`src/rtl/cache_pkg.sv`:
```
// cache_pkg: shared cache geometry defaults and refill FSM state encoding.
package cache_pkg;
    localparam int DEF_TAG_BITS        = 18;
    localparam int DEF_INDEX_BITS      = 8;
    localparam int DEF_OFFSET_BITS     = 6;
    localparam int DEF_LINE_SIZE_BYTES = 64;
    localparam int DEF_DATA_WIDTH      = 32;
    localparam int DEF_ADDRESS_WIDTH   = 32;
    localparam int DEF_WAYS            = 4;
    localparam int DEF_BEATS           = DEF_LINE_SIZE_BYTES * 8 / DEF_DATA_WIDTH;

    typedef enum logic [2:0] {
        S_IDLE      = 3'd0,
        S_SELECT    = 3'd1,
        S_WRITEBACK = 3'd2,
        S_FILL      = 3'd3,
        S_UPDATE    = 3'd4
    } state_e;
endpackage

```
`src/rtl/victim_select.sv`:
```
// victim_select: combinational replacement choice for one set.
//   i_valid : valid bit per way
//   i_lru   : LRU bit per way (0 = candidate for replacement)
//   o_way   : lowest invalid way, else lowest way with LRU 0, else way 0
module victim_select #(
    parameter int WAYS = 4
) (
    input  logic [WAYS-1:0]         i_valid,
    input  logic [WAYS-1:0]         i_lru,
    output logic [$clog2(WAYS)-1:0] o_way
);
    logic found_inv;
    logic found_lru;
    logic [$clog2(WAYS)-1:0] inv_way;
    logic [$clog2(WAYS)-1:0] lru_way;

    always_comb begin
        found_inv = 1'b0;
        found_lru = 1'b0;
        inv_way   = '0;
        lru_way   = '0;
        for (int w = 0; w < WAYS; w++) begin
            if (!found_inv && !i_valid[w]) begin
                found_inv = 1'b1;
                inv_way   = $clog2(WAYS)'(w);
            end
            if (!found_lru && !i_lru[w]) begin
                found_lru = 1'b1;
                lru_way   = $clog2(WAYS)'(w);
            end
        end
        o_way = found_inv ? inv_way : found_lru ? lru_way : '0;
    end
endmodule

```
`src/rtl/cache_refill_ctrl.sv`:
```
// cache_refill_ctrl: miss handler that selects a victim, writes it back if
// dirty, refills the line beat by beat and writes it into the cache array.
//   clk, rst (async active-low)
//   i_miss_valid/o_miss_ready, i_tag, i_index    : miss handshake
//   i_way_valid/dirty/lru/tag, i_victim_data      : set state from lookup
//   o_victim_way                                  : registered victim way
//   o_mem_valid/i_mem_ready, o_mem_we, o_mem_addr,
//   o_mem_wdata, i_mem_rdata                      : beat memory port
//   o_line_we, o_line_index/way/tag/data,
//   o_line_valid/dirty                            : array write
//   o_busy, o_done                                : status
module cache_refill_ctrl
    import cache_pkg::*;
#(
    parameter int TAG_BITS        = DEF_TAG_BITS,
    parameter int INDEX_BITS      = DEF_INDEX_BITS,
    parameter int OFFSET_BITS     = DEF_OFFSET_BITS,
    parameter int LINE_SIZE_BYTES = DEF_LINE_SIZE_BYTES,
    parameter int DATA_WIDTH      = DEF_DATA_WIDTH,
    parameter int ADDRESS_WIDTH   = DEF_ADDRESS_WIDTH,
    parameter int WAYS            = DEF_WAYS
) (
    input  logic                         clk,
    input  logic                         rst,
    input  logic                         i_miss_valid,
    output logic                         o_miss_ready,
    input  logic [TAG_BITS-1:0]          i_tag,
    input  logic [INDEX_BITS-1:0]        i_index,
    input  logic [WAYS-1:0]              i_way_valid,
    input  logic [WAYS-1:0]              i_way_dirty,
    input  logic [WAYS-1:0]              i_way_lru,
    input  logic [WAYS*TAG_BITS-1:0]     i_way_tag,
    input  logic [LINE_SIZE_BYTES*8-1:0] i_victim_data,
    output logic [$clog2(WAYS)-1:0]      o_victim_way,
    output logic                         o_mem_valid,
    input  logic                         i_mem_ready,
    output logic                         o_mem_we,
    output logic [ADDRESS_WIDTH-1:0]     o_mem_addr,
    output logic [DATA_WIDTH-1:0]        o_mem_wdata,
    input  logic [DATA_WIDTH-1:0]        i_mem_rdata,
    output logic                         o_line_we,
    output logic [INDEX_BITS-1:0]        o_line_index,
    output logic [$clog2(WAYS)-1:0]      o_line_way,
    output logic [TAG_BITS-1:0]          o_line_tag,
    output logic [LINE_SIZE_BYTES*8-1:0] o_line_data,
    output logic                         o_line_valid,
    output logic                         o_line_dirty,
    output logic                         o_busy,
    output logic                         o_done
);
    localparam int BEATS     = LINE_SIZE_BYTES * 8 / DATA_WIDTH;
    localparam int BEAT_BITS = $clog2(BEATS);
    localparam int WAY_BITS  = $clog2(WAYS);
    localparam int LINE_BITS = LINE_SIZE_BYTES * 8;
    localparam int LOW_BITS  = OFFSET_BITS - BEAT_BITS;

    state_e                state_q, state_d;
    logic [BEAT_BITS-1:0]  beat_q, beat_d;
    logic [TAG_BITS-1:0]   tag_q, tag_d;
    logic [TAG_BITS-1:0]   vtag_q, vtag_d;
    logic [INDEX_BITS-1:0] index_q, index_d;
    logic [WAY_BITS-1:0]   way_q, way_d;
    logic [LINE_BITS-1:0]  line_q, line_d;
    logic [WAY_BITS-1:0]   sel_way;
    logic                  sel_dirty;
    logic                  last_beat;
    logic                  beat_fire;

    victim_select #(.WAYS(WAYS)) u_victim_select (
        .i_valid(i_way_valid),
        .i_lru  (i_way_lru),
        .o_way  (sel_way)
    );

    assign sel_dirty = i_way_valid[sel_way] & i_way_dirty[sel_way];
    assign last_beat = beat_q == BEAT_BITS'(BEATS - 1);
    assign beat_fire = o_mem_valid & i_mem_ready;

    always_ff @(posedge clk or negedge rst) begin
        if (!rst) begin
            state_q <= S_IDLE;
        end else begin
            state_q <= state_d;
        end
    end

    always_ff @(posedge clk or negedge rst) begin
        if (!rst) begin
            beat_q  <= '0;
            tag_q   <= '0;
            vtag_q  <= '0;
            index_q <= '0;
            way_q   <= '0;
            line_q  <= '0;
        end else begin
            beat_q  <= beat_d;
            tag_q   <= tag_d;
            vtag_q  <= vtag_d;
            index_q <= index_d;
            way_q   <= way_d;
            line_q  <= line_d;
        end
    end

    always_comb begin
        state_d = state_q;
        case (state_q)
            S_IDLE:      state_d = i_miss_valid ? S_SELECT : S_IDLE;
            S_SELECT:    state_d = sel_dirty ? S_WRITEBACK : S_FILL;
            S_WRITEBACK: state_d = (beat_fire && last_beat) ? S_FILL : S_WRITEBACK;
            S_FILL:      state_d = (beat_fire && last_beat) ? S_UPDATE : S_FILL;
            S_UPDATE:    state_d = S_IDLE;
            default:     state_d = S_IDLE;
        endcase
    end

    // One line buffer serves both directions: it holds the victim during
    // writeback and is overwritten beat by beat during the fill.
    always_comb begin
        tag_d   = tag_q;
        vtag_d  = vtag_q;
        index_d = index_q;
        way_d   = way_q;
        line_d  = line_q;
        beat_d  = beat_fire ? (last_beat ? '0 : beat_q + 1'b1) : beat_q;
        if (o_miss_ready && i_miss_valid) begin
            tag_d   = i_tag;
            index_d = i_index;
        end
        if (state_q == S_SELECT) begin
            way_d  = sel_way;
            vtag_d = i_way_tag[sel_way*TAG_BITS +: TAG_BITS];
            line_d = i_victim_data;
            beat_d = '0;
        end
        if (state_q == S_FILL && beat_fire) begin
            line_d[beat_q*DATA_WIDTH +: DATA_WIDTH] = i_mem_rdata;
        end
    end

    // Outputs are gated to zero outside their active states so the idle and
    // reset values are all-zero apart from o_miss_ready.
    always_comb begin
        o_miss_ready = state_q == S_IDLE;
        o_busy       = state_q != S_IDLE;
        o_mem_valid  = (state_q == S_WRITEBACK) || (state_q == S_FILL);
        o_mem_we     = state_q == S_WRITEBACK;
        o_mem_addr   = o_mem_valid ? ADDRESS_WIDTH'({o_mem_we ? vtag_q : tag_q, index_q, beat_q, {LOW_BITS{1'b0}}}) : '0;
        o_mem_wdata  = o_mem_we ? line_q[beat_q*DATA_WIDTH +: DATA_WIDTH] : '0;
        o_line_we    = state_q == S_UPDATE;
        o_done       = o_line_we;
        o_line_index = o_line_we ? index_q : '0;
        o_line_way   = o_line_we ? way_q : '0;
        o_line_tag   = o_line_we ? tag_q : '0;
        o_line_data  = o_line_we ? line_q : '0;
        o_line_valid = o_line_we;
        o_line_dirty = 1'b0;
    end

    assign o_victim_way = way_q;
endmodule

```
`config.mk`:
```
export PLATFORM = ihp-sg13g2
export DESIGN_NAME = cache_refill_ctrl
export DESIGN_NICKNAME = d
export VERILOG_FILES = /design/src/rtl/cache_pkg.sv /design/src/rtl/victim_select.sv /design/src/rtl/cache_refill_ctrl.sv
export SDC_FILE = /design/constraint.sdc
export NUM_CORES = 2
export LEC_CHECK = 0
export BUFFER_PORTS_ARGS = -buffer_cell sg13g2_buf_2
export CORE_AREA = 20 20 416 419
export DETAILED_ROUTE_END_ITERATION = 16
export DIE_AREA = 0 0 436 439
export PLACE_DENSITY_LB_ADDON = 0.08
export SLEW_MARGIN = 20
export SYNTH_ARGS = -nofsm -noshare
export SYNTH_HDL_FRONTEND = slang
export SYNTH_SLANG_ARGS = --single-unit
```
`constraint.sdc`:
```
create_clock -name clk -period 1.7 [get_ports clk]
set_input_delay 0.255 -clock clk [delete_from_list [all_inputs] [get_ports clk]]
set_output_delay 0.255 -clock clk [all_outputs]
set_load 0.01 [all_outputs]
```
After elaboration in Yosys (flattened, before gate mapping)
Index checks and enable logic that the tools add are counted.
{"block": "op_classes", "mul": 1, "reduce_logical": 23, "n_bitwise": 2, "shift": 4, "eq_ne": 5, "mux": 38, "magnitude_cmp": 1, "div_mod_pow": 0, "add_sub_neg": 2}
{"cell": "512-bit 2-to-1 mux", "count": 3}
{"cell": "512-bit bitwise mux", "count": 1}
{"cell": "32-bit by 34-bit variable shift with 512-bit output (first input constant)", "count": 1}
{"cell": "32-bit by 34-bit variable part select with 512-bit output", "count": 1}
{"cell": "512-bit by 10-bit variable part select with 32-bit output", "count": 1}
{"cell": "72-bit by 8-bit variable part select with 18-bit output", "count": 1}
{"cell": "32-bit 2-to-1 mux", "count": 2}
{"cell": "18-bit 2-to-1 mux", "count": 2}
{"cell": "9-bit negation with 34-bit output", "count": 1}
{"cell": "1-bit 2-to-1 mux", "count": 15}
{"cell": "2-bit 2-to-1 mux", "count": 7}
{"cell": "4-bit 2-to-1 mux", "count": 3}
{"cell": "3-bit one-hot mux with 4 select lines", "count": 1}
{"cell": "1-bit logical NOT", "count": 10}
{"cell": "1-bit logical AND", "count": 9}
{"cell": "8-bit 2-to-1 mux", "count": 1}
{"cell": "3-bit by 2-bit equality test with 1-bit output (second input constant)", "count": 2}
{"cell": "2-bit by 4-bit multiplier with 6-bit output (second input constant)", "count": 1}
{"cell": "4-bit by 1-bit adder with 4-bit output (second input constant)", "count": 1}
{"cell": "1-bit binary-select mux with 2-bit select", "count": 2}
{"cell": "4-bit equality test (second input constant)", "count": 1}
{"cell": "3-bit by 1-bit equality test with 1-bit output (second input constant)", "count": 1}
{"cell": "3-bit equality test (second input constant)", "count": 1}
{"cell": "3-bit logical NOT", "count": 1}
{"cell": "6 further kinds", "count": 7}
{"block": "totals", "word_cells": 83, "latchBits": 0, "memories": 0, "mem_bits_rw": 0, "register_bits": 565, "output_inout_bits": 614, "rom_bits": 0}

Longest topological paths before layout
{"block": "logic_depth", "ltp_word": 16, "depth_mapped": 12, "ltp_nobuf": 7}

Modules after synthesis
Synthesis repeated with hierarchy kept, for this count alone.
{"block": "hier_totals", "cells_unflattened": 4310, "hier_area_um2": 66115.1}
{"mod": "cache_refill_ctrl", "n_inst": 1, "area_per_inst_um2": 66011.7, "cells_per_inst": 4298}
{"mod": "victim_select", "n_inst": 1, "area_per_inst_um2": 103.4, "cells_per_inst": 12}

Least setup slack after synthesis
OpenSTA, ideal clock, no wires.
{"block": "synth_path", "path_type": "reg-to-output", "startpoint": "register beat_q[0]", "endpoint": "output port o_mem_wdata[7]", "path_stages_with_launch": 8, "t_required_ns": 1.445, "t_arrival_ns": 1.112, "path_slack_ns": 0.333, "path_cell_list": "dfrbpq_1 > buf_8 > buf_4 > buf_2 > mux4_1 > mux2_1 > a21oi_1 > nor2_1"}
{"block": "synth_via", "elab_chain_cells": 2}
{"item": "start, declared", "line": "cache_refill_ctrl.sv:58", "source": "logic [BEAT_BITS-1:0] beat_q, beat_d;"}
{"item": "start signal, assigned", "line": "cache_refill_ctrl.sv:96", "source": "beat_q <= beat_d;"}
{"item": "512-bit by 10-bit variable part select with 32-bit output", "line": "cache_refill_ctrl.sv:149", "source": "o_mem_wdata = o_mem_we ? line_q[beat_q*DATA_WIDTH +: DATA_WIDTH] : '0;"}
{"item": "32-bit 2-to-1 mux", "line": "cache_refill_ctrl.sv:149"}
{"item": "end, declared", "line": "cache_refill_ctrl.sv:39", "source": "output logic [DATA_WIDTH-1:0] o_mem_wdata,"}
No other way between the ends.

Worst setup path after layout
{"block": "layout_path", "startpoint": "register beat_q[1]", "endpoint": "output port o_mem_wdata[0]"}
The elaborated chain is that of the path after synthesis.

==> metrics.csv <==
metric;value;unit
status;complete, but fails checks;
failing checks;max-fanout violations, negative setup slack;
Die Y;439;um
commonest cells after routing, fill and taps aside;buf_2, nand2_1, and2_1;
DRC;0;
Total GRT Usage;17.1;%
initial core utilization;39.6;%
CP endpoint;o_mem_wdata[0];
Pwr Density;751;nW/um^2
leading cell type in the layout, fill and taps excluded;buf_2;
VDD IR max;0.0184;V
1st-pass router iterations;5;
initial antenna violation count;4;
Clock transition at path regs;0.03;ns
Fillers;8482;
max-fanout violation count;1;
# H-tree levels;4;
endpoint type of the worst setup path;output port;
leakage;5000;nW
CP Launch Point;beat_q[1]$_DFFE_PN0P_;
wire per inst;47.9;um
Yosys reg bits;565;
CP peak stage delay;0.23;ns
Synth Instances;3751;
Metal4 Wirelength;16400;um
YS warnings;1;
worst rel slew slack;72.3;%
Synth area leaders;dfrbpq_1, nand2_1, and2_1;
later-pin clock latency in the skew report;0.34;ns
DRT iter0 DRCs;3117;
fin nets;6194;
DR vias;36896;
die width;436;um
Reg-to-Reg End;line_q[274]$_DFF_PN0_;
tapcell count;0;
clock sinks;565;
Die Area;191000;um^2
vias per cell;6.65;
register area share after synthesis;45.0;%
Num CTS Buffers;88;
DP HPWL;225000;um
Tot Pwr;0.0670;W
grt Metal4 use;0.953;%
RSZ-0062 raised after global routing;yes;
Yosys cell types;35;
fin. max-slew vios;0;
Final period util;105;%
CP Class;flip-flop to output port;
Setup crit start kind;flip-flop;
delay-heaviest family, CP;multiplexers;
CP arrival;1.53;ns
multi-input gate area in the final layout;29700;um^2
syn avg cell area;16.4;um^2
Clock Skew;0.0113;ns
top_reg_cell synth;dfrbpq_1;
Post-CTS Hold Fix Bufs;0;
Metal3 GRT Util;26.8;%
TritonCTS clock tree;done;
synthesized area;61500;um^2
gr busiest metal;Metal2;
Metal2 WL;133000;um
Root Driver;buf_16;
FMAX;559;MHz
total gr overflow;0;
GPL Wtd Cong;0.645;
CORE AREA;155000;um^2
GR Layer Usage Metal2;42.3;%
Synth top area share;45.0;%
vias in the first global route;36031;
Crit path required time;1.44;ns
fraction of layout cells with a size suffix above 1;37.6;%
io pins;1272;
Crit path buffers/inverters;4;
Max-cap violations;0;
clock buffer depth;3;
largest net degree at the start of global routing;17;
final WL;266000;um
reg2reg path depth;7;
most frequent CP cell;buf_16;
R2R setup slack;0.07;ns
WL Metal3;116000;um
first-pass GRT wire length;349000;um
final hold vios;0;
setup ws final;-0.0879;ns
Slew @ Worst Pin;0.695;ns
antenna-violating nets left;0;
Crit Path Max Fanout;8;
row cnt;104;
Critical-path top delay cell;dfrbpq_2;
Area after DPL;76200;um^2
crit path time final;1.79;ns
I/O Buffers;1268;
Yosys top cell by area;dfrbpq_1;
final setup fails;54;
launch point of the worst reg-to-reg path;state_q[0]$_DFF_PN0_;
area grow syn2layout;44.8;%
Reg area;27700;um^2
CP cell instances;buf_16 -> buf_16 -> buf_16 -> mux4_1 -> mux2_2 -> a21oi_2 -> nor2_2 -> buf_2;
Hold WC Path Type;input port to flip-flop;
fin area;89100;um^2
Levels on crit path;8;
-- area by class of cell --
class	count	share of cell area, %
multi-input cells	2769	33.4
diodes	1	0.00611
clock buffers	98	4.96
flip-flops and latches	565	31.1
tie cells	3	0.0244
inverters	7	0.0814
repair buffers	2102	30.5
-- Yosys cell counts (2+ instances only) --
cell,instances
buf_2,150
nor3_1,3
a21o_1,2
buf_4,68
nor2_2,6
and4_1,2
nor2b_1,34
buf_1,138
nand2_2,2
buf_16,6
o21ai_1,133
nor2_1,51
nor3_2,5
xnor2_1,2
inv_1,6
mux4_1,146
nor4_2,4
mux2_1,77
and2_1,681
nand3_1,3
dfrbpq_1,565
xor2_1,3
nand2b_1,24
a21oi_1,214
nand4_1,2
buf_8,47
nand2_1,986
a22oi_1,384
-- sequential cells by signal, indices dropped and copies added (netlist names) --
register      cells
state_q           3
index_q           8
tag_q            18
beat_q            4
line_q          512
vtag_q           18
o_victim_way      2
-- power by group --
part,internal [W],switching (W)
logic,0.0118,0.0118
clock network,0.00833,0.00443
registers,0.0265,0.00410
-- worst reg2reg max path: cells and delay by family (launching register included) --
kind	cells	stage delay (ns)
and+or+nand+nor	4	0.80
DFF	1	0.22
buffers and inverters	3	0.49
-- metal layers --
metal,part of all wire [%],vias to the layer above
Metal4,6.2,31
Metal5,0.089,-
Metal1,-,16978
Metal3,44,1610
Metal2,50,18277
-- how the worst min path moves through the flow --
stage	from	end	slack [ns]	cells after the start
after CTS	i_victim_data[313]	line_q[313]$_DFF_PN0_	0.02	3
after global placement	line_q[400]$_DFF_PN0_	line_q[400]$_DFF_PN0_	0.29	2
after detailed placement	line_q[400]$_DFF_PN0_	line_q[400]$_DFF_PN0_	0.29	2
after floorplan	line_q[160]$_DFF_PN0_	line_q[160]$_DFF_PN0_	0.27	2
final	i_tag[9]	tag_q[9]$_DFFE_PN0P_	0.11	2
after global routing	i_victim_data[313]	line_q[313]$_DFF_PN0_	0.02	3
-- logic make-up (layout without fill, tap and decap cells) --
group	count (synthesis)	in the layout	share of synthesized area, %
compound gates	733	733	11.9
xor+xnor	5	5	0.118
buf+inv	416	2207	7.80
flops	565	565	45.0
mux	223	223	11.3
other cells	1	4	0.0118
simple gates	1808	1808	23.8
-- timing repair --
| item | 4_1_cts | 5_1_grt |
|---|---|---|
| endpoints found under the hold margin | 0 | 0 |
| setup buffers | 38 | 39 |
| resized for setup | 681 | 196 |
| endpoints found under the setup margin | 718 | 909 |
| pin swaps | 29 | 32 |
-- metrics by stage --
stage	TNS [ns]	cells	util, %	hold WS [ns]	worst slack [ns]
detailed placement	-6.44	5387	49.0	0.293	-0.168
CTS	-38.64	5521	56.0	0.0162	-0.200
floorplan	0	3753	-	0.275	0.333
global route	-51.95	5544	57.3	0.0178	-0.252
finish	-2.02	5545	57.3	0.108	-0.0879
global placement	-2.58	5385	49.0	0.288	-0.137
(Power assumes the default switching activity.)
